Note: the PDK is modified. The flow below ran on IHP SG13G2 with a modified .lib file, in which the cells' delays, pin capacitances and power were randomly rescaled. The results are therefore not those of the original IHP SG13G2. The other PDK files (.lef, .gds, wire RC) are unchanged.

--- config.mk ---
export PLATFORM = ihp-sg13g2
export DESIGN_NAME = alu_issue
export DESIGN_NICKNAME = d
export VERILOG_FILES = /design/src/rtl/alu_issue.sv
export SDC_FILE = /design/constraint.sdc
export NUM_CORES = 1
export LEC_CHECK = 0
export BUFFER_PORTS_ARGS = -buffer_cell sg13g2_buf_2
export CAP_MARGIN = 20
export CORE_ASPECT_RATIO = 0.6
export CORE_MARGIN = 35
export CORE_UTILIZATION = 48
export CTS_BUF_LIST = sg13g2_buf_4 sg13g2_buf_8
export CTS_CLUSTER_DIAMETER = 200
export DETAILED_ROUTE_END_ITERATION = 8
export GPL_ROUTABILITY_DRIVEN = 0
export LIB_FILES = /design/modified/sg13g2_stdcell_typ_1p20V_25C.lib
export PLACE_DENSITY = 0.78
export SYNTH_ARGS = -nofsm -noshare
export SYNTH_HDL_FRONTEND = slang
export SYNTH_SLANG_ARGS = --single-unit
export TNS_END_PERCENT = 10
--- constraint.sdc ---
create_clock -name clk -period 3.8 [get_ports clk]
set_clock_uncertainty 0.2 [all_clocks]
set_input_delay 0.38 -clock clk [delete_from_list [all_inputs] [get_ports clk]]
set_output_delay 0.38 -clock clk [all_outputs]
set_load 0.05 [all_outputs]
--- src/rtl/alu_issue.sv ---
// alu_issue: RV32I decode-and-issue stage in front of the ALU.
// Decodes operands/opcode combinationally and queues them in a 2-entry FIFO.
module alu_issue #(
    parameter int DEPTH = 2
) (
    input  logic        clk,
    input  logic        rstN,
    input  logic        flush,
    input  logic        inValid,
    output logic        inReady,
    input  logic [31:0] inInstr,
    input  logic [31:0] inPc,
    input  logic [31:0] inRs1Val,
    input  logic [31:0] inRs2Val,
    output logic        outValid,
    input  logic        outReady,
    output logic [31:0] dataIn0,
    output logic [31:0] dataIn1,
    output logic [3:0]  operation,
    output logic [4:0]  rdIndex,
    output logic        writesRd,
    output logic        isBranch,
    output logic        illegal
);

    localparam logic [3:0] ALU_EQ  = 4'd0;
    localparam logic [3:0] ALU_NE  = 4'd1;
    localparam logic [3:0] ALU_LT  = 4'd2;
    localparam logic [3:0] ALU_GE  = 4'd3;
    localparam logic [3:0] ALU_LTU = 4'd4;
    localparam logic [3:0] ALU_GEU = 4'd5;
    localparam logic [3:0] ALU_ADD = 4'd6;
    localparam logic [3:0] ALU_XOR = 4'd7;
    localparam logic [3:0] ALU_OR  = 4'd8;
    localparam logic [3:0] ALU_AND = 4'd9;
    localparam logic [3:0] ALU_SUB = 4'd10;
    localparam logic [3:0] ALU_SLL = 4'd11;
    localparam logic [3:0] ALU_SRL = 4'd12;
    localparam logic [3:0] ALU_SRA = 4'd13;

    localparam logic [6:0] OPC_OP     = 7'b0110011;
    localparam logic [6:0] OPC_OPIMM  = 7'b0010011;
    localparam logic [6:0] OPC_BRANCH = 7'b1100011;
    localparam logic [6:0] OPC_LOAD   = 7'b0000011;
    localparam logic [6:0] OPC_STORE  = 7'b0100011;
    localparam logic [6:0] OPC_LUI    = 7'b0110111;
    localparam logic [6:0] OPC_AUIPC  = 7'b0010111;
    localparam logic [6:0] OPC_JAL    = 7'b1101111;
    localparam logic [6:0] OPC_JALR   = 7'b1100111;

    typedef struct packed {
        logic [31:0] d0;
        logic [31:0] d1;
        logic [3:0]  op;
        logic [4:0]  rd;
        logic        wrd;
        logic        br;
        logic        ill;
    } entry_t;

    // Shared OP / OP-IMM funct decode; returns {legal, op}.
    function automatic logic [4:0] alu_map(
        input logic [2:0] f3,
        input logic [6:0] f7,
        input logic       imm
    );
        logic       zero;
        logic       alt;
        logic [4:0] res;
        zero = (f7 == 7'b0000000);
        alt  = (f7 == 7'b0100000);
        res  = {1'b0, ALU_ADD};
        unique case (f3)
            3'b000: begin
                if (imm) res = {1'b1, ALU_ADD};
                else     res = {zero | alt, alt ? ALU_SUB : ALU_ADD};
            end
            3'b001: res = {zero, ALU_SLL};
            3'b010: res = {imm | zero, ALU_LT};
            3'b011: res = {imm | zero, ALU_LTU};
            3'b100: res = {imm | zero, ALU_XOR};
            3'b101: res = {zero | alt, alt ? ALU_SRA : ALU_SRL};
            3'b110: res = {imm | zero, ALU_OR};
            3'b111: res = {imm | zero, ALU_AND};
        endcase
        return res;
    endfunction

    logic [6:0]  opcode;
    logic [2:0]  funct3;
    logic [6:0]  funct7;
    logic [4:0]  rd;
    logic [31:0] imm_i;
    logic [31:0] imm_s;
    logic [31:0] imm_u;

    assign opcode = inInstr[6:0];
    assign rd     = inInstr[11:7];
    assign funct3 = inInstr[14:12];
    assign funct7 = inInstr[31:25];
    assign imm_i  = {{20{inInstr[31]}}, inInstr[31:20]};
    assign imm_s  = {{20{inInstr[31]}}, inInstr[31:25], inInstr[11:7]};
    assign imm_u  = {inInstr[31:12], 12'b0};

    entry_t     dec;
    logic       legal;
    logic       wr;
    logic [4:0] map;

    always_comb begin
        dec    = '0;
        dec.op = ALU_ADD;
        dec.rd = rd;
        legal  = 1'b1;
        wr     = 1'b1;
        map    = '0;
        unique case (opcode)
            OPC_OP: begin
                map    = alu_map(funct3, funct7, 1'b0);
                legal  = map[4];
                dec.op = map[3:0];
                dec.d0 = inRs1Val;
                dec.d1 = inRs2Val;
            end
            OPC_OPIMM: begin
                map    = alu_map(funct3, funct7, 1'b1);
                legal  = map[4];
                dec.op = map[3:0];
                dec.d0 = inRs1Val;
                dec.d1 = imm_i;
            end
            OPC_BRANCH: begin
                wr     = 1'b0;
                dec.br = 1'b1;
                dec.d0 = inRs1Val;
                dec.d1 = inRs2Val;
                unique case (funct3)
                    3'b000:  dec.op = ALU_EQ;
                    3'b001:  dec.op = ALU_NE;
                    3'b100:  dec.op = ALU_LT;
                    3'b101:  dec.op = ALU_GE;
                    3'b110:  dec.op = ALU_LTU;
                    3'b111:  dec.op = ALU_GEU;
                    default: legal  = 1'b0;
                endcase
            end
            OPC_LOAD: begin
                dec.d0 = inRs1Val;
                dec.d1 = imm_i;
            end
            OPC_STORE: begin
                wr     = 1'b0;
                dec.d0 = inRs1Val;
                dec.d1 = imm_s;
            end
            OPC_LUI: begin
                dec.d1 = imm_u;
            end
            OPC_AUIPC: begin
                dec.d0 = inPc;
                dec.d1 = imm_u;
            end
            OPC_JAL, OPC_JALR: begin
                dec.d0 = inPc;
                dec.d1 = 32'd4;
            end
            default: legal = 1'b0;
        endcase
        if (!legal) begin
            dec.op = ALU_ADD;
            dec.d0 = '0;
            dec.d1 = '0;
            dec.br = 1'b0;
            wr     = 1'b0;
        end
        dec.ill = !legal;
        dec.wrd = wr && (rd != 5'd0);
    end

    entry_t     mem [DEPTH];
    entry_t     head;
    logic [1:0] count;
    logic       wptr;
    logic       rptr;
    logic       push;
    logic       pop;

    assign inReady  = (count != 2'(DEPTH));
    assign outValid = (count != 2'd0);
    assign push     = inValid & inReady;
    assign pop      = outValid & outReady;

    always_ff @(posedge clk) begin
        if (!rstN) begin
            count <= '0;
            wptr  <= 1'b0;
            rptr  <= 1'b0;
            for (int i = 0; i < DEPTH; i++) begin
                mem[i] <= '0;
            end
        end else if (flush) begin
            count <= '0;
            wptr  <= 1'b0;
            rptr  <= 1'b0;
        end else begin
            if (push) begin
                mem[wptr] <= dec;
                wptr      <= ~wptr;
            end
            if (pop) begin
                rptr <= ~rptr;
            end
            case ({push, pop})
                2'b10:   count <= count + 2'd1;
                2'b01:   count <= count - 2'd1;
                default: count <= count;
            endcase
        end
    end

    // Outputs are a pure mux of stored entries, never of inputs.
    assign head      = mem[rptr];
    assign dataIn0   = head.d0;
    assign dataIn1   = head.d1;
    assign operation = head.op;
    assign rdIndex   = head.rd;
    assign writesRd  = head.wrd;
    assign isBranch  = head.br;
    assign illegal   = head.ill;

endmodule

--- ihp-sg13g2_excerpts/config.mk ---
# Excerpt of ihp-sg13g2/config.mk
# The design's config.mk overrides what is set with ?=.
export DONT_USE_CELLS += \
sg13g2_lgcp_1 \
sg13g2_sighold \
sg13g2_slgcp_1 \
sg13g2_dfrbp_2
export IO_PLACER_V ?= Metal2
export IO_PLACER_H ?= Metal3
export MIN_ROUTING_LAYER    ?= Metal2
export MAX_ROUTING_LAYER    ?= Metal5
--- ihp-sg13g2_excerpts/tech.lef ---
# Excerpt of ihp-sg13g2/lef/sg13g2_tech.lef
LAYER Metal2
  TYPE ROUTING ;
  DIRECTION VERTICAL ;
  PITCH 0.48 ;
  WIDTH 0.20 ;
END Metal2
LAYER Metal3
  TYPE ROUTING ;
  DIRECTION HORIZONTAL ;
  PITCH 0.42 ;
  WIDTH 0.20 ;
END Metal3
LAYER Metal4
  TYPE ROUTING ;
  DIRECTION VERTICAL ;
  PITCH 0.48 ;
  WIDTH 0.20 ;
END Metal4
LAYER Metal5
  TYPE ROUTING ;
  DIRECTION HORIZONTAL ;
  PITCH 0.42 ;
  WIDTH 0.20 ;
END Metal5
# Excerpt of ihp-sg13g2/lef/sg13g2_stdcell.lef
SITE CoreSite
  CLASS CORE ;
  SIZE 0.48 BY 3.78 ;
END CoreSite
--- ihp-sg13g2_excerpts/setRC.tcl ---
# Excerpt of ihp-sg13g2/setRC.tcl
# Resistance in kohm and capacitance in pF, per um of wire. Final timing uses extracted values instead.
set_layer_rc -layer Metal2 -resistance 2.53519E-03 -capacitance 1.69121E-04
set_layer_rc -layer Metal3 -resistance 1.54329E-03 -capacitance 1.82832E-04
set_layer_rc -layer Metal4 -resistance 6.31424E-04 -capacitance 1.66454E-04
set_layer_rc -layer Metal5 -resistance 6.84051E-04 -capacitance 8.57431E-05
set_wire_rc -signal -resistance 2.07259E-03 -capacitance 1.73072E-04
set_wire_rc -clock -resistance 2.48603E-03 -capacitance 1.44812E-04
--- ihp-sg13g2_excerpts/modified/cells.lib ---
/* modified .lib (not the original values) */
/* Excerpt of the modified library that the flow read. Cells: for some kinds of gate, the type with
   the most instances after synthesis (run 1). Some cells of the worst setup path after layout (run
   1) are included. Delay tables are given for some arcs of that path, cut to the rows and columns
   near its slews and loads. Where several tables fit an arc's edges, the slowest sets its delay;
   tables that set no delay on this path are left out. The other tables are samples, cut to their
   first index points. Other cells, attributes and tables are omitted. */
/* /design/modified/sg13g2_stdcell_typ_1p20V_25C.lib (modified) */
library (sg13g2_stdcell_typ_1p20V_25C) {
  delay_model : table_lookup;
  capacitive_load_unit (1,pf);
  leakage_power_unit : "1pW";
  time_unit : "1ns";
  voltage_unit : "1V";
  nom_voltage : 1.2;
  power_lut_template (POWER_7x7ds1) {
    variable_1 : input_transition_time;
    variable_2 : total_output_net_capacitance;
  }
  lu_table_template (TIMING_DELAY_7x7ds1) {
    variable_1 : input_net_transition;
    variable_2 : total_output_net_capacitance;
  }
  power_lut_template (passive_POWER_7x1ds1) {
    variable_1 : input_transition_time;
  }
  cell (sg13g2_a221oi_1) {
    area : 14.5152;
    pin (Y) {
      direction : "output";
      function : "!((A1*A2)+(B1*B2)+C1)";
      timing () {
        related_pin : "B2";
        timing_sense : negative_unate;
        timing_type : combinational;
        when : "(A1 * !A2 * B1 * !C1)";
        cell_fall (TIMING_DELAY_7x7ds1) {
          index_1 ("0.3294, 0.6408");
          index_2 ("0.001, 0.0234");
          values ( \
            "0.222523, 0.462221", \
            "0.291368, 0.608858" \
          );
        }
      }
    }
    pin (A1) {
      direction : "input";
      capacitance : 0.00264023;
    }
    pin (A2) {
      direction : "input";
      capacitance : 0.0026722;
    }
    pin (B1) {
      direction : "input";
      capacitance : 0.00260283;
    }
    pin (B2) {
      direction : "input";
      capacitance : 0.00268833;
    }
    pin (C1) {
      direction : "input";
      capacitance : 0.00254175;
    }
  }
  cell (sg13g2_a22oi_1) {
    area : 10.8486;
    cell_leakage_power : 177.747;
    pin (Y) {
      direction : "output";
      function : "!((A1*A2)+(B1*B2))";
      timing () {
        related_pin : "B2";
        timing_sense : negative_unate;
        timing_type : combinational;
        when : "(A1 * !A2)";
        cell_rise (TIMING_DELAY_7x7ds1) {
          index_1 ("0.0966, 0.174, 0.3294");
          index_2 ("0.001, 0.0234");
          values ( \
            "0.131955, 0.372643", \
            "0.162368, 0.430635", \
            "0.203457, 0.533644" \
          );
        }
      }
    }
    pin (A1) {
      direction : "input";
      capacitance : 0.00276221;
    }
    pin (A2) {
      direction : "input";
      capacitance : 0.00275516;
    }
    pin (B1) {
      direction : "input";
      capacitance : 0.0027037;
    }
    pin (B2) {
      direction : "input";
      capacitance : 0.0026837;
    }
  }
  cell (sg13g2_and2_1) {
    area : 9.072;
    cell_leakage_power : 126.601;
    pin (X) {
      direction : "output";
      function : "(A*B)";
      timing () {
        related_pin : "A";
        timing_sense : positive_unate;
        timing_type : combinational;
        cell_rise (TIMING_DELAY_7x7ds1) {
          index_1 ("0.0186, 0.0966, 0.174");
          index_2 ("0.001, 0.0234, 0.039");
          values ( \
            "0.0729272, 0.14859, 0.196664", \
            "0.108336, 0.18507, 0.233059", \
            "0.131572, 0.209215, 0.257453" \
          );
        }
      }
    }
    pin (A) {
      direction : "input";
      capacitance : 0.00223745;
    }
    pin (B) {
      direction : "input";
      capacitance : 0.00223179;
    }
  }
  cell (sg13g2_buf_1) {
    area : 7.2576;
    cell_leakage_power : 123.555;
    pin (X) {
      direction : "output";
      function : "A";
    }
    pin (A) {
      direction : "input";
      capacitance : 0.002535;
    }
  }
  cell (sg13g2_dfrbpq_1) {
    area : 48.9888;
    cell_leakage_power : 684.091;
    pin (Q) {
      direction : "output";
      function : "IQ";
      timing () {
        related_pin : "CLK";
        timing_sense : non_unate;
        timing_type : rising_edge;
        cell_rise (TIMING_DELAY_7x7ds1) {
          index_1 ("0.0186, 0.0966, 0.174");
          index_2 ("0.001, 0.0234, 0.039");
          values ( \
            "0.157875, 0.223772, 0.267521", \
            "0.195822, 0.262299, 0.306165", \
            "0.221748, 0.288102, 0.331958" \
          );
        }
      }
    }
    pin (CLK) {
      direction : "input";
      capacitance : 0.00290816;
      internal_power () {
        rise_power (passive_POWER_7x1ds1) {
          index_1 ("0.0186, 0.0966");
          values ( \
            "0.0127038, 0.0122596" \
          );
        }
      }
    }
    pin (D) {
      direction : "input";
      capacitance : 0.0014906;
    }
    pin (RESET_B) {
      direction : "input";
      capacitance : 0.00534099;
    }
    ff (IQ,IQN) {
      clear : "RESET_B'";
      clocked_on : "CLK";
      next_state : "D";
    }
  }
  cell (sg13g2_dlygate4sd3_1) {
    area : 16.3296;
    pin (X) {
      direction : "output";
      function : "A";
      timing () {
        related_pin : "A";
        timing_sense : positive_unate;
        timing_type : combinational;
        cell_fall (TIMING_DELAY_7x7ds1) {
          index_1 ("0.0186, 0.0966, 0.174");
          index_2 ("0.001, 0.0234, 0.039");
          values ( \
            "0.653253, 0.795435, 0.867277", \
            "0.731777, 0.873915, 0.944817", \
            "0.797557, 0.93981, 1.01177" \
          );
        }
      }
    }
    pin (A) {
      direction : "input";
      capacitance : 0.00168196;
    }
  }
  cell (sg13g2_inv_1) {
    area : 5.4432;
    cell_leakage_power : 61.7431;
    pin (Y) {
      direction : "output";
      function : "!(A)";
      timing () {
        related_pin : "A";
        timing_sense : negative_unate;
        timing_type : combinational;
        cell_rise (TIMING_DELAY_7x7ds1) {
          index_1 ("0.0186, 0.0966, 0.174");
          index_2 ("0.001, 0.0234, 0.039");
          values ( \
            "0.0246776, 0.101876, 0.153764", \
            "0.0478001, 0.152855, 0.20681", \
            "0.0593512, 0.193236, 0.253484" \
          );
        }
      }
    }
    pin (A) {
      direction : "input";
      capacitance : 0.00301082;
    }
  }
  cell (sg13g2_mux2_1) {
    area : 18.144;
    cell_leakage_power : 302.997;
    pin (X) {
      direction : "output";
      function : "(!S*A0)+(S*A1)";
      timing () {
        related_pin : "A0";
        timing_sense : positive_unate;
        timing_type : combinational;
        cell_rise (TIMING_DELAY_7x7ds1) {
          index_1 ("0.0186, 0.0966, 0.174");
          index_2 ("0.001, 0.0234, 0.039");
          values ( \
            "0.112756, 0.213546, 0.276899", \
            "0.163441, 0.264706, 0.328197", \
            "0.197932, 0.300472, 0.364167" \
          );
        }
      }
      internal_power () {
        related_pin : "S";
        rise_power (POWER_7x7ds1) {
          index_1 ("0.0186, 0.0966, 0.174");
          index_2 ("0.001, 0.0234");
          values ( \
            "0.0172459, 0.017969", \
            "0.0170723, 0.0177588", \
            "0.017013, 0.017565" \
          );
        }
      }
    }
    pin (A0) {
      direction : "input";
      capacitance : 0.00289177;
    }
    pin (A1) {
      direction : "input";
      capacitance : 0.00299999;
    }
    pin (S) {
      direction : "input";
      capacitance : 0.00525232;
    }
  }
  cell (sg13g2_nand2_1) {
    area : 7.2576;
    cell_leakage_power : 86.9328;
    pin (Y) {
      direction : "output";
      function : "!(A*B)";
      timing () {
        related_pin : "A";
        timing_sense : negative_unate;
        timing_type : combinational;
        cell_rise (TIMING_DELAY_7x7ds1) {
          index_1 ("0.0186, 0.0966, 0.174");
          index_2 ("0.001, 0.0234, 0.039");
          values ( \
            "0.0372575, 0.142451, 0.213357", \
            "0.0716772, 0.212401, 0.285837", \
            "0.0888541, 0.267825, 0.350032" \
          );
        }
      }
    }
    pin (A) {
      direction : "input";
      capacitance : 0.00242418;
    }
    pin (B) {
      direction : "input";
      capacitance : 0.00250162;
    }
  }
  cell (sg13g2_nor3_2) {
    area : 16.3296;
    cell_leakage_power : 222.852;
    pin (Y) {
      direction : "output";
      function : "!(A+B+C)";
      internal_power () {
        related_pin : "C";
        rise_power (POWER_7x7ds1) {
          index_1 ("0.0186, 0.0966, 0.174");
          index_2 ("0.001, 0.0468, 0.078");
          values ( \
            "0.00639208, 0.00724814, 0.00722325", \
            "0.00619669, 0.0067523, 0.00680089", \
            "0.00649368, 0.00654886, 0.00694386" \
          );
        }
      }
    }
    pin (A) {
      direction : "input";
      capacitance : 0.00685403;
    }
    pin (B) {
      direction : "input";
      capacitance : 0.00684464;
    }
    pin (C) {
      direction : "input";
      capacitance : 0.0066305;
    }
  }
  cell (sg13g2_nor4_2) {
    area : 21.7728;
    pin (Y) {
      direction : "output";
      function : "!(A+B+C+D)";
      timing () {
        related_pin : "B";
        timing_sense : negative_unate;
        timing_type : combinational;
        cell_rise (TIMING_DELAY_7x7ds1) {
          index_1 ("0.0186, 0.0966");
          index_2 ("0.001, 0.0468, 0.078");
          values ( \
            "0.185139, 0.663304, 0.984358", \
            "0.229283, 0.70976, 1.03146" \
          );
        }
      }
    }
    pin (A) {
      direction : "input";
      capacitance : 0.00685307;
    }
    pin (B) {
      direction : "input";
      capacitance : 0.00680342;
    }
    pin (C) {
      direction : "input";
      capacitance : 0.00674975;
    }
    pin (D) {
      direction : "input";
      capacitance : 0.00658542;
    }
  }
  cell (sg13g2_o21ai_1) {
    area : 9.072;
    cell_leakage_power : 149.435;
    pin (Y) {
      direction : "output";
      function : "!((A1+A2)*B1)";
      timing () {
        related_pin : "A2";
        timing_sense : negative_unate;
        timing_type : combinational;
        cell_fall (TIMING_DELAY_7x7ds1) {
          index_1 ("0.3294, 0.6408");
          index_2 ("0.039, 0.0648, 0.108");
          values ( \
            "0.52563, 0.714425, 1.01294", \
            "0.669274, 0.886559, 1.21233" \
          );
        }
      }
    }
    pin (A1) {
      direction : "input";
      capacitance : 0.00333783;
    }
    pin (A2) {
      direction : "input";
      capacitance : 0.00330719;
    }
    pin (B1) {
      direction : "input";
      capacitance : 0.00317753;
    }
  }
  cell (sg13g2_or2_1) {
    area : 9.072;
    cell_leakage_power : 117.193;
    pin (X) {
      direction : "output";
      function : "(A+B)";
      timing () {
        related_pin : "A";
        timing_sense : positive_unate;
        timing_type : combinational;
        cell_rise (TIMING_DELAY_7x7ds1) {
          index_1 ("0.0186, 0.0966");
          index_2 ("0.001, 0.0234");
          values ( \
            "0.0783497, 0.170054", \
            "0.130007, 0.222439" \
          );
        }
      }
    }
    pin (A) {
      direction : "input";
      capacitance : 0.00224656;
    }
    pin (B) {
      direction : "input";
      capacitance : 0.00209038;
    }
  }
  cell (sg13g2_tiehi) {
    area : 7.2576;
    cell_leakage_power : 81.2925;
    pin (L_HI) {
      direction : "output";
      function : "1";
    }
  }
  cell (sg13g2_xnor2_1) {
    area : 14.5152;
    cell_leakage_power : 210.348;
    pin (Y) {
      direction : "output";
      function : "!(A^B)";
      timing () {
        related_pin : "A";
        timing_sense : non_unate;
        timing_type : combinational;
        cell_rise (TIMING_DELAY_7x7ds1) {
          index_1 ("0.0186, 0.0966, 0.174");
          index_2 ("0.001, 0.0234, 0.039");
          values ( \
            "0.0543961, 0.186415, 0.276347", \
            "0.0819378, 0.218583, 0.308879", \
            "0.0990472, 0.246367, 0.337443" \
          );
        }
      }
    }
    pin (A) {
      direction : "input";
      capacitance : 0.0047223;
    }
    pin (B) {
      direction : "input";
      capacitance : 0.00427418;
    }
  }
}
The following results are with the modified .lib, not the original.
Yosys cells after proc, flatten, opt, wreduce, memory -nomap -nowiden

Memory sizes are Yosys's and may differ from the RTL's. A register that Yosys moved wholly into a read port is not among the register bits.
Index checks and enable logic that the tools add are counted.

Bits in registers: 4
RAM bits: 152
Input bits: 133
Output and inout port bits: 78
Word-level logic and storage cells: 76
Memories: 1

Memory list:

| memory | words | width | read ports | clocked after memory_dff | write ports | line | source |
|---|---|---|---|---|---|---|---|
| mem    | 2     | 76    | 1          | 1                        | 2           | 180  | `entry_t mem [DEPTH];` |

Add/subtract/negate cells: 2
Equal/unequal tests: 20
Multiplexer cells: 26
Bitwise gates (word level): 6
Reductions and logical operators: 18

Operators by type and width:

| kind                                          | number |
|---|---|
| one-hot mux 32 bit (5 select lines)           | 1 |
| one-hot mux 5 bit (8 select lines)            | 2 |
| two-way mux 76 bit                            | 1 |
| OR reduction 76 bit                           | 1 |
| two-way mux 68 bit                            | 1 |
| one-hot mux 32 bit (2 select lines)           | 1 |
| == test 7 x 6 -> 1 bit, second input constant | 4 |
| == test 7 bit, second input constant          | 3 |
| one-hot mux 3 bit (6 select lines)            | 1 |
| two-way mux 1 bit                             | 15 |
| == test 7 x 5 -> 1 bit, second input constant | 2 |
| == test 3 bit, second input constant          | 4 |
| one-hot mux 4 bit (3 select lines)            | 1 |
| OR reduction 2 bit                            | 6 |
| OR reduction 6 bit                            | 2 |
| == test 7 x 2 -> 1 bit, second input constant | 1 |
| zero test 7 bit                               | 1 |
| == test 3 x 2 -> 1 bit, second input constant | 2 |
| nonzero test 5 bit                            | 1 |
| OR reduction 5 bit                            | 1 |
| two-way mux 4 bit                             | 1 |
| one-hot mux 1 bit (4 select lines)            | 1 |
| one-hot mux 2 bit (2 select lines)            | 1 |
| nonzero test 2 bit                            | 2 |
| other kinds (13)                              | 16 |

Longest topological paths before layout

Gate-level depths: netlist (run 1).

Depth after elaboration: 8
Depth in mapped cells: 10
Depth with buffers taken out: 5

Worst setup path after synthesis (run 1)

OpenSTA, ideal clock, no wires.

Kind: input port to flip-flop
From: input port inInstr[3]
To: memory mem[1][47] (netlist name)
Setup time: 0.149 ns
Arrival: 2.474 ns
Data required time: 3.451 ns
Slack: 0.977 ns
Cell stages on the path: 8
Buffers on the path: 3
Path through: or2_1 -> buf_4 -> or2_1 -> buf_2 -> nor4_2 -> nor3_2 -> buf_8 -> nor3_2

RTL lines:

| item            | line | source |
|---|---|---|
| start, declared | 11   | `input logic [31:0] inInstr,` |
| end, declared   | 180  |  |

Cells and area after synthesis (run 1), for the excerpt's cell types

Cells by type:

| cell             | number | area (µm²) |
|---|---|---|
| dfrbpq_1         | 157    | 7691.2 |
| nand2_1          | 83     | 602.4 |
| mux2_1           | 77     | 1397.1 |
| a22oi_1          | 72     | 781.1 |
| buf_1            | 72     | 522.5 |
| a221oi_1         | 69     | 1001.5 |
| nor3_2           | 61     | 996.1 |
| o21ai_1          | 53     | 480.8 |
| inv_1            | 12     | 65.3 |
| and2_1           | 6      | 54.4 |
| or2_1            | 4      | 36.3 |
| nor4_2           | 3      | 65.3 |
| xnor2_1          | 3      | 43.5 |
| tiehi            | 1      | 7.3 |
| other types (18) | 195    | 1972.3 |
| total            | 868    | 15717.2 |

Slew, load and delay along the final worst setup path (run 1)

Extracted parasitics: loads include the wires, and delays are computed at the effective capacitance, not at the whole load.

Kind: input port to flip-flop
Arrival at the input port: 0.3800 ns

Arcs:

| cell          | arc     | transitions  | input wire delay (ns) | slew at the input (ns) | fanout | output load (pF) | arc delay (ns) | output arrival (ns) |
|---|---|---|---|---|---|---|---|---|
| dlygate4sd3_1 | A to X  | fall to fall | 0.0000                | 0.0001                 | 1      | 0.0038           | 0.6525         | 1.0325 |
| buf_2         | A to X  | fall to fall | 0.0000                | 0.0713                 | 3      | 0.0196           | 0.2017         | 1.2343 |
| nor4_2        | B to Y  | fall to rise | 0.0003                | 0.0781                 | 3      | 0.0160           | 0.3761         | 1.6107 |
| a221oi_1      | B2 to Y | rise to fall | 0.0003                | 0.3313                 | 2      | 0.0120           | 0.3405         | 1.9515 |
| nor4_2        | D to Y  | fall to rise | 0.0001                | 0.2395                 | 5      | 0.0316           | 0.5519         | 2.5035 |
| o21ai_1       | A2 to Y | rise to fall | 0.0001                | 0.5852                 | 8      | 0.0512           | 0.7426         | 3.2463 |
| buf_1         | A to X  | fall to fall | 0.0026                | 0.5968                 | 8      | 0.0361           | 0.4726         | 3.7215 |
| a22oi_1       | B2 to Y | fall to rise | 0.0004                | 0.2224                 | 1      | 0.0095           | 0.2847         | 4.0066 |

Arrival: 4.0067 ns
Data required time: 4.0554 ns
Slack: 0.0488 ns

The following results are with the modified .lib, not the original.
==> flow_metrics.tcl, run 1 <==
set metrics [dict create \
    root_buffer "buf_8" \
    nFillCells 1592 \
    crit_buf_inv 3 \
    nets 1479 \
    cpMaxStageDelayCell "o21ai_1" \
    io_pins 211 \
    postLayoutCoreUtil_pct 64.4 \
    setup_viol 0 \
    fmax_mhz 267 \
    layout-area-overhead-vs-synth_pct 30.1 \
    drt_iter0_markers 531 \
    synth.distinct_cells 32 \
    total_power_mw 5.07 \
    syn_area_per_cell_um2 18.1 \
    seq_area_frac_synth_pct 48.9 \
    wl_um 44700 \
    taps 0 \
    tightest_slew_ns 0.877 \
    yosys_warnings 1 \
    clk_latency_ns 0.63 \
    min_period_over_period_pct 98.7 \
    htree_num_levels 5 \
    worstSetupEndpointType "flop" \
    cp_top_family "compound AO/OA/AOI/OAI gates" \
    grt_pass1_wl_um 64400 \
    maxSlewHeadroom_pct 65.0 \
    drt.antenna.violating_nets 0 \
    drv_fanout 1 \
    cp.arrival_ns 4.01 \
    rsz0062_at_grt "yes" \
    start_kind "primary input" \
    cts_tree "done" \
    numPortBuffers 210 \
    cap_violations 0 \
    grt_max_degree 17 \
    hp-class "primary input to flop" \
    vias 8379 \
    setup_tns_ns 0 \
    dp_hpwl_um 35800 \
    wl_per_cell_um 33.2 \
    critPathMaxFanout 8 \
    cts.sinks 157 \
    cp.required_ns 4.06 \
    drc 0 \
    ctsResizeCount 0 \
    fp.dieH_um 210 \
    max-vdd-ir-drop_v 0.00286 \
    grt_pass1_vias 8686 \
    num_rows 36 \
    synth_ff_type "dfrbpq_1" \
    drv_slew 0 \
    holdWs_ns 0.0301 \
    ys_ff_latch 157 \
    drt-pass1-iter-count 4 \
    worstPathCellList "dlygate4sd3_1 > buf_2 > nor4_2 > a221oi_1 > nor4_2 > o21ai_1 > buf_1 > a22oi_1" \
    finalCriticalPeriod_ns 3.75 \
    violations "max-fanout violations" \
    die_area_mm2 0.0638 \
    dpl.cell_count 1266 \
    grt-ovfl-total 0 \
    instances_no_fill 1347 \
    max_stage_delay_ns 0.74 \
    drive_above_1_share_pct 24.8 \
    antenna_found_initial 0 \
    grt_usage_pct 8.74 \
    path_clk_slew_ns 0.05 \
    finalHoldViolCount 0 \
    status "finished, violations left" \
    vias_per_cell 6.22 \
    crit_path_frequent_cell "nor4_2" \
    netlist_area_mm2 0.0157 \
    die_w_um 304 \
    p_leak_nw 1120 \
    ctsLongestPathBuffers 3 \
    cts_made_buffers 49 \
    synthCells 868 \
    n_antenna_cell 0 \
    fp.coreArea_mm2 0.0317 \
    initial_core_util_pct 49.5 \
    worstSetupPathType "primary input to flop" \
    power.density_mw_per_mm2 248 \
]
-- worst min-delay path, cell delays in order --
cell and delay, ns:
buf_2 0.11, a221oi_1 0.16, nor3_2 0.13
-- through the flow --
step,worst slack (ns),instance area [um^2]
floorplan,0.977,16900
global placement,0.259,18800
detailed placement,0.192,18800
CTS,0.0938,20400
global route,-0.0354,20500
finish,0.0488,20500
-- cell type report --
class	instances	area [um^2]	share of cell area, %
flip-flops and latches	157	7690	37.6
multi-input cells	599	7040	34.4
repair buffers	370	3340	16.4
clock buffers	49	1160	5.65
tie cells	157	1140	5.57
inverters	12	65.3	0.319
clock inverters	3	16.3	0.0799
-- synthesized netlist by cell type (all sizes together) (4+ instances only) --
master  number  share of area [%]
a22oi       72                5.0
a21o         5               0.40
a221oi      69                6.4
buf         99                5.8
nand2       83                3.8
nand2b      10               0.58
dfrbpq     157                 49
nor2b        6               0.35
or2          4               0.23
nand3       32                1.8
nor3        73                7.0
a21oi       71                4.1
nor4         6               0.62
mux2        77                8.9
o21ai       53                3.1
nor2        15               0.72
and2         6               0.35
inv         12               0.42
-- flip-flops by register name, indices dropped and copies added (netlist names), named ones only --
register,flops
mem,152
wptr,1
count,2
rptr,1
-- placed cells by master, fill, tap and decap left out, types with 3 or more instances in the layout --
cell type,n
a221oi_1,69
dfrbpq_1,157
nand2b_1,10
a21o_1,5
nand3_1,32
tiehi,157
nand3b_1,3
and3_1,3
nor4_1,3
nand2_1,83
and2_1,6
buf_2,216
buf_8,49
nor3_1,12
o21ai_1,53
nor3_2,61
nand4_1,3
dlygate4sd3_1,27
or2_1,4
xnor2_1,3
buf_1,124
buf_4,3
a22oi_1,72
nor2_1,14
nor4_2,3
inv_1,15
nor2b_1,6
a21oi_1,71
mux2_1,77
-- what timing repair did --
item | 4_1_cts | 5_1_grt
endpoints found under the hold margin | 28 | 0
setup endpoints to repair | 0 | 8
hold buffers | 27 | 0
setup buffers | 0 | 2
-- metal layers --
| layer | part of all wire, % | track usage [%] | routed length, um | vias to the layer above |
|---|---|---|---|---|
| Metal5 | 0.027 | 0 | 12 | - |
| Metal4 | 2.8 | 0.105 | 1270 | 4 |
| Metal3 | 47 | 15.2 | 20800 | 262 |
| Metal2 | 51 | 20.2 | 22600 | 3936 |
| Metal1 | - | - | - | 4177 |
-- report_power, final --
group,switching [mW],internal [mW]
clock,0.564,1.44
sequential,0.0153,2.62
combinational,0.222,0.205
total,0.801,4.27
-- worst paths after layout --
| kind | startpoint | end | slack [ns] | cells past startpoint |
|---|---|---|---|---|
| setup / recovery | inInstr[27] | mem[0][39] | 0.05 | 8 |
| hold / removal | inRs1Val[23] | mem[0][67] | 0.03 | 3 |
| setup reg to reg | count[0] | mem[0][46] | 0.58 | 7 |
| hold reg to reg | mem[0][18] | mem[0][18] | 0.15 | 2 |
-- cell families (layout without fill, tap and decap cells) --
kind of cell           Yosys count  count (layout)  share of synthesized area [%]
buffers and inverters          111             434                           6.26
AND/OR/NAND/NOR                247             247                           16.5
flip-flops                     157             157                           48.9
AO/OA/AOI/OAI                  270             270                           18.9
other                            1             157                         0.0462
XOR/XNOR                         5               5                          0.462
multiplexers                    77              77                           8.89
Power figures use the tool's default switching activity.
==> run 2, diff against run 1 <==
ABC_AREA = 1   (was unset)
PLACE_DENSITY = 0.77   (was 0.78)
The following results are with the modified .lib, not the original.
==> flow_metrics.tcl, run 2 <==
set metrics [dict create \
    status "finished, violations left" \
    violations "max-fanout violations" \
    vias_per_cell 5.29 \
    root_buffer "buf_8" \
    maxSlewHeadroom_pct 77.5 \
    clk_latency_ns 0.65 \
    ys_top_cells_by_area "dfrbpq_1, nand2_1, nand3_1" \
    worst-r2r-setup-slack_ns 0.89 \
    critPathLaunch "inInstr[6]" \
    die_area_mm2 0.0657 \
    cp.arrival_ns 3.67 \
    cts_tree "done" \
    fp.coreArea_mm2 0.0333 \
    cts.sinks 157 \
    top_register "mem" \
    grt_pass1_vias 8850 \
    path_clk_slew_ns 0.05 \
    grt_usage_pct 8.39 \
    critPathMaxFanout 8 \
    synthTopCellsByCount "nand2_1, nand3_1, dfrbpq_1" \
    drt_iter0_markers 418 \
    pre_cts_slack_ns 0.435 \
    wl_um 42900 \
    layout-area-overhead-vs-synth_pct 26.7 \
    endpoint "mem[0][55]" \
    initial_core_util_pct 49.2 \
    timing.rr.end "mem[0][54]" \
    synth.distinct_cells 32 \
    dp_hpwl_um 34900 \
    cp.required_ns 4.12 \
    worstSetupEndpointType "flop" \
    final_common_cell "nand2_1" \
    yosys_warnings 1 \
    reg2reg_from "count[0]" \
    setup_viol 0 \
    ctsLongestPathBuffers 3 \
    fp.dieH_um 213 \
    grt_max_degree 17 \
    yosysMostFrequentCell "nand2_1" \
    nets 1689 \
    finalHoldViolCount 0 \
    syn_area_per_cell_um2 15.3 \
    r2r_cells 9 \
    synth.largest_area_cell "dfrbpq_1" \
    hp-class "primary input to flop" \
    io_pins 211 \
    n_antenna_cell 0 \
    tightest_slew_ns 0.564 \
    cts_made_buffers 49 \
    start_kind "primary input" \
    drt.antenna.violating_nets 0 \
    reg_top3 "mem x152, count x2" \
    ctsResizeCount 0 \
    worstSetupPathType "primary input to flop" \
    layout_common_cells "nand2_1, buf_2, nand3_1" \
    min_period_over_period_pct 88.2 \
    setup_tns_ns 0 \
    seq_area_frac_synth_pct 47.0 \
    drc 0 \
    drv_slew 0 \
    drive_above_1_share_pct 19.3 \
    synth_top_area_share_pct 47.0 \
    max-vdd-ir-drop_v 0.00267 \
    cts_setup_buffers 0 \
    p_leak_nw 1200 \
    antenna_found_initial 0 \
    synth_ff_type "dfrbpq_1" \
    drv_fanout 1 \
    synthCells 1069 \
    drt-pass1-iter-count 4 \
    htree_num_levels 5 \
    die_w_um 308 \
    power.density_mw_per_mm2 233 \
    rsz0062_at_grt "no" \
    cap_violations 0 \
    grt-ovfl-total 0 \
    grt_pass1_wl_um 63000 \
    largest_reg_flops 152 \
    fmax_mhz 298 \
    setup_ws_ns 0.448 \
    numPortBuffers 210 \
    num_rows 37 \
    wl_per_cell_um 27.5 \
    netlist_area_mm2 0.0164 \
    taps 0 \
    finalCriticalPeriod_ns 3.35 \
    ys_ff_latch 157 \
    vias 8238 \
]
run 2: cell type report:
type / count / area (um^2)
fillers: 1799 / 12600
flip-flops and latches: 157 / 7690
multi-input cells: 797 / 7180
repair buffers: 360 / 3360
clock buffers: 49 / 1160
tie cells: 157 / 1140
inverters: 34 / 198
clock inverters: 3 / 16.3
run 2: worst min path at each step:
stage / from / endpoint / slack (ns) / cells after the start
after floorplan: count[0] / count[0] / 0.12 / 1
after global placement: count[0] / count[0] / 0.14 / 1
after detailed placement: mem[1][32] / mem[1][32] / 0.15 / 2
after CTS: inRs1Val[21] / mem[1][65] / 0.0008 / 5
after global routing: inRs1Val[7] / mem[0][51] / 0.03 / 5
final: inPc[18] / mem[0][62] / 0.02 / 5
run 2: power by group:
group	internal (mW)	switching, mW
clock	1.44	0.548
combinational	0.137	0.128
sequential	2.57	0.00314
run 2: critical path, stage by stage:
cell           delay (ns)
buf_2                0.13
inv_2                0.08
nand2_2              0.17
nor2_1               0.15
nand2_1              0.17
o21ai_1              0.54
buf_8                0.38
buf_8                0.18
buf_1                0.27
nand2_1              0.14
nand2_1              0.11
dlygate4sd3_1        0.72
nand3_1              0.15
nand2_1              0.09
run 2: through the flow:
step	std cells	cell area, um^2	utilization (%)	total power, mW	hold slack, ns
6_report	1557	20700	62.3	4.83	0.0165
2_1_floorplan	1225	17500	-	2.77	0.123
3_5_place_dp	1480	19200	57.6	2.85	0.150
3_3_place_gp	1478	19200	57.5	2.85	0.141
5_1_grt	1557	20700	62.3	4.93	0.0308
4_1_cts	1557	20700	62.3	4.83	0.000806
run 2: kinds of logic (layout without fill, tap and decap cells):
group / Yosys count / count (layout) / share of synthesized area (%)
XOR/XNOR: 2 / 2 / 0.177
AND/OR/NAND/NOR: 682 / 682 / 33.1
AO/OA/AOI/OAI: 37 / 37 / 2.18
buffers and inverters: 114 / 446 / 9.09
other: 1 / 157 / 0.0443
multiplexers: 76 / 76 / 8.42
flip-flops: 157 / 157 / 47.0
run 2: timing repair:
action / CTS / global route
endpoints found under the hold margin: 26 / 0
setup endpoints to repair: 0 / 0
hold buffers: 25 / 0
run 2: per-layer routing:
metal / track usage, % / wire length [um] / vias to the layer above / part of all wire [%]
Metal1: - / - / 4418 / -
Metal2: 19.6 / 22200 / 3680 / 52
Metal3: 14.3 / 19600 / 137 / 46
Metal4: 0.213 / 1080 / 3 / 2.5
Metal5: 0 / 14 / - / 0.033
==> run 3, diff against run 2 <==
BUFFER_PORTS_ARGS = unset   (was -buffer_cell sg13g2_buf_2)
DONT_BUFFER_PORTS = 1   (was unset)
PLACE_DENSITY = 0.7   (was 0.77)
The following results are with the modified .lib, not the original.
==> flow_metrics.tcl, run 3 (same netlist as run 2, synthesis figures left out) <==
set metrics [dict create \
    drt_iter0_markers 453 \
    initial_core_util_pct 49.2 \
    fp.coreArea_mm2 0.0333 \
    dpl_cell_area_mm2 0.0171 \
    drive_above_1_share_pct 5.80 \
    seq_area_mm2 0.00769 \
    pre_cts_slack_ns 0.505 \
    p_leak_nw 1260 \
    setup_tns_ns 0 \
    cts_tree "done" \
    cts_made_buffers 49 \
    max-vdd-ir-drop_v 0.0150 \
    finalCriticalPeriod_ns 3.70 \
    cp.arrival_ns 4.03 \
    drv_slew 0 \
    postLayoutCoreUtil_pct 60.7 \
    total_power_mw 4.82 \
    power.density_mw_per_mm2 238 \
    n_antenna_cell 0 \
    holdWs_ns 0.0254 \
    htree_num_levels 5 \
    grt_pass1_wl_um 62800 \
    start_kind "primary input" \
    io_pins 211 \
    maxSlewHeadroom_pct 76.9 \
    cap_violations 0 \
    antenna_found_initial 0 \
    taps 0 \
    reg2reg_from "count[0]" \
    grt-ovfl-total 0 \
    drt-pass1-iter-count 4 \
    status "finished, violations left" \
    numPortBuffers 0 \
    wl_metal3_um 20400 \
    drc 0 \
    die_w_um 308 \
    grt_pass1_vias 8402 \
    worstPathCellList "dlygate4sd3_1 > nand2_2 > a21oi_2 > buf_8 > nand3_1 > dlygate4sd3_1 > nand3_1 > dlygate4sd3_1 > nand3_1 > nand2_1" \
    vias 8056 \
    grt_max_degree 27 \
    critPathMaxFanout 8 \
    top_register "mem" \
    die_area_mm2 0.0657 \
    wl_per_cell_um 30.3 \
    cp.required_ns 4.12 \
    root_buffer "buf_8" \
    final_common_cell "nand2_1" \
    wl_metal4_um 1340 \
    largest_reg_flops 152 \
    dpl.cell_count 1260 \
    multi_input_area_mm2 0.00718 \
    design_area_mm2 0.0202 \
    critPathLaunch "inInstr[6]" \
    wl_metal2_um 21300 \
    violations "max-fanout violations" \
    drv_fanout 1 \
    layout-area-overhead-vs-synth_pct 23.5 \
    max_stage_delay_ns 0.78 \
    wl_um 43300 \
    cts_setup_buffers 0 \
    hp-start "inInstr[5]" \
    reg_top3 "mem x152, count x2" \
    cpMaxStageDelayCell "dlygate4sd3_1" \
    ctsLongestPathBuffers 3 \
    fp.dieH_um 213 \
    nFillCells 1747 \
    finalHoldViolCount 0 \
    hp-class "primary input to flop" \
    rsz0062_at_grt "no" \
    cts.sinks 157 \
    instances_no_fill 1431 \
    worstSetupEndpointType "flop" \
    vias_per_cell 5.63 \
    setup_viol 0 \
    crit_buf_inv 4 \
    clk_latency_ns 0.65 \
    drt.antenna.violating_nets 0 \
    setup_ws_ns 0.0976 \
    nets 1563 \
    worstSetupPathType "primary input to flop" \
    tightest_slew_ns 0.579 \
    dp_hpwl_um 33500 \
    path_clk_slew_ns 0.05 \
    layout_common_cells "nand2_1, nand3_1, dfrbpq_1, tiehi, dlygate4sd3_1" \
    grt_usage_pct 8.53 \
    num_rows 37 \
    cp_top_family "buffers and inverters" \
    fmax_mhz 270 \
    min_period_over_period_pct 97.4 \
]
## run 3: changes by cell type in the layout (fill, tap and decap cells not counted), sizes merged
cell         before  now
dlygate4sd3      25  119
buf             384  164
## run 3: area by class of cell
class | instances | area share [%]
Clock buffer | 49 | 5.72
Clock inverter | 3 | 0.0808
Inverter | 34 | 0.978
Multi-Input combinational cell | 797 | 35.5
Sequential cell | 157 | 38.0
Tie cell | 157 | 5.63
Timing Repair Buffer | 234 | 14.0
## run 3: final timing paths
check / to / slack [ns] / cells past startpoint
hold / removal: mem[1][39] / 0.03 / 4
setup reg to reg: mem[0][38] / 0.83 / 9
setup / recovery: mem[1][40] / 0.1 / 10
hold reg to reg: mem[0][31] / 0.16 / 2
## run 3: worst register-to-register path, delay by kind of cell (launching register included)
kind / cells / stage delay [ns]
DFF: 1 / 0.22
and+or+nand+nor: 5 / 1.11
buffers and inverters: 4 / 1.30
## run 3: per-layer routing
metal   GRT usage, %  part of all wire (%)  up-vias
Metal5         0.261                  0.80        -
Metal4         0.220                   3.1        8
Metal3          14.6                    47      212
Metal2          19.4                    49     3673
Metal1             -                     -     4163
## run 3: repair_timing
item	in CTS	in global routing
endpoints found under the setup margin	0	2
hold buffers	119	0
resized for setup	0	2
hold endpoints to repair	136	0
## run 3: power breakdown
part           internal [mW]  switching (mW)  total [mW]
Combinational          0.133           0.114       0.248
Sequential              2.57         0.00320        2.57
Clock                   1.45           0.551        2.00
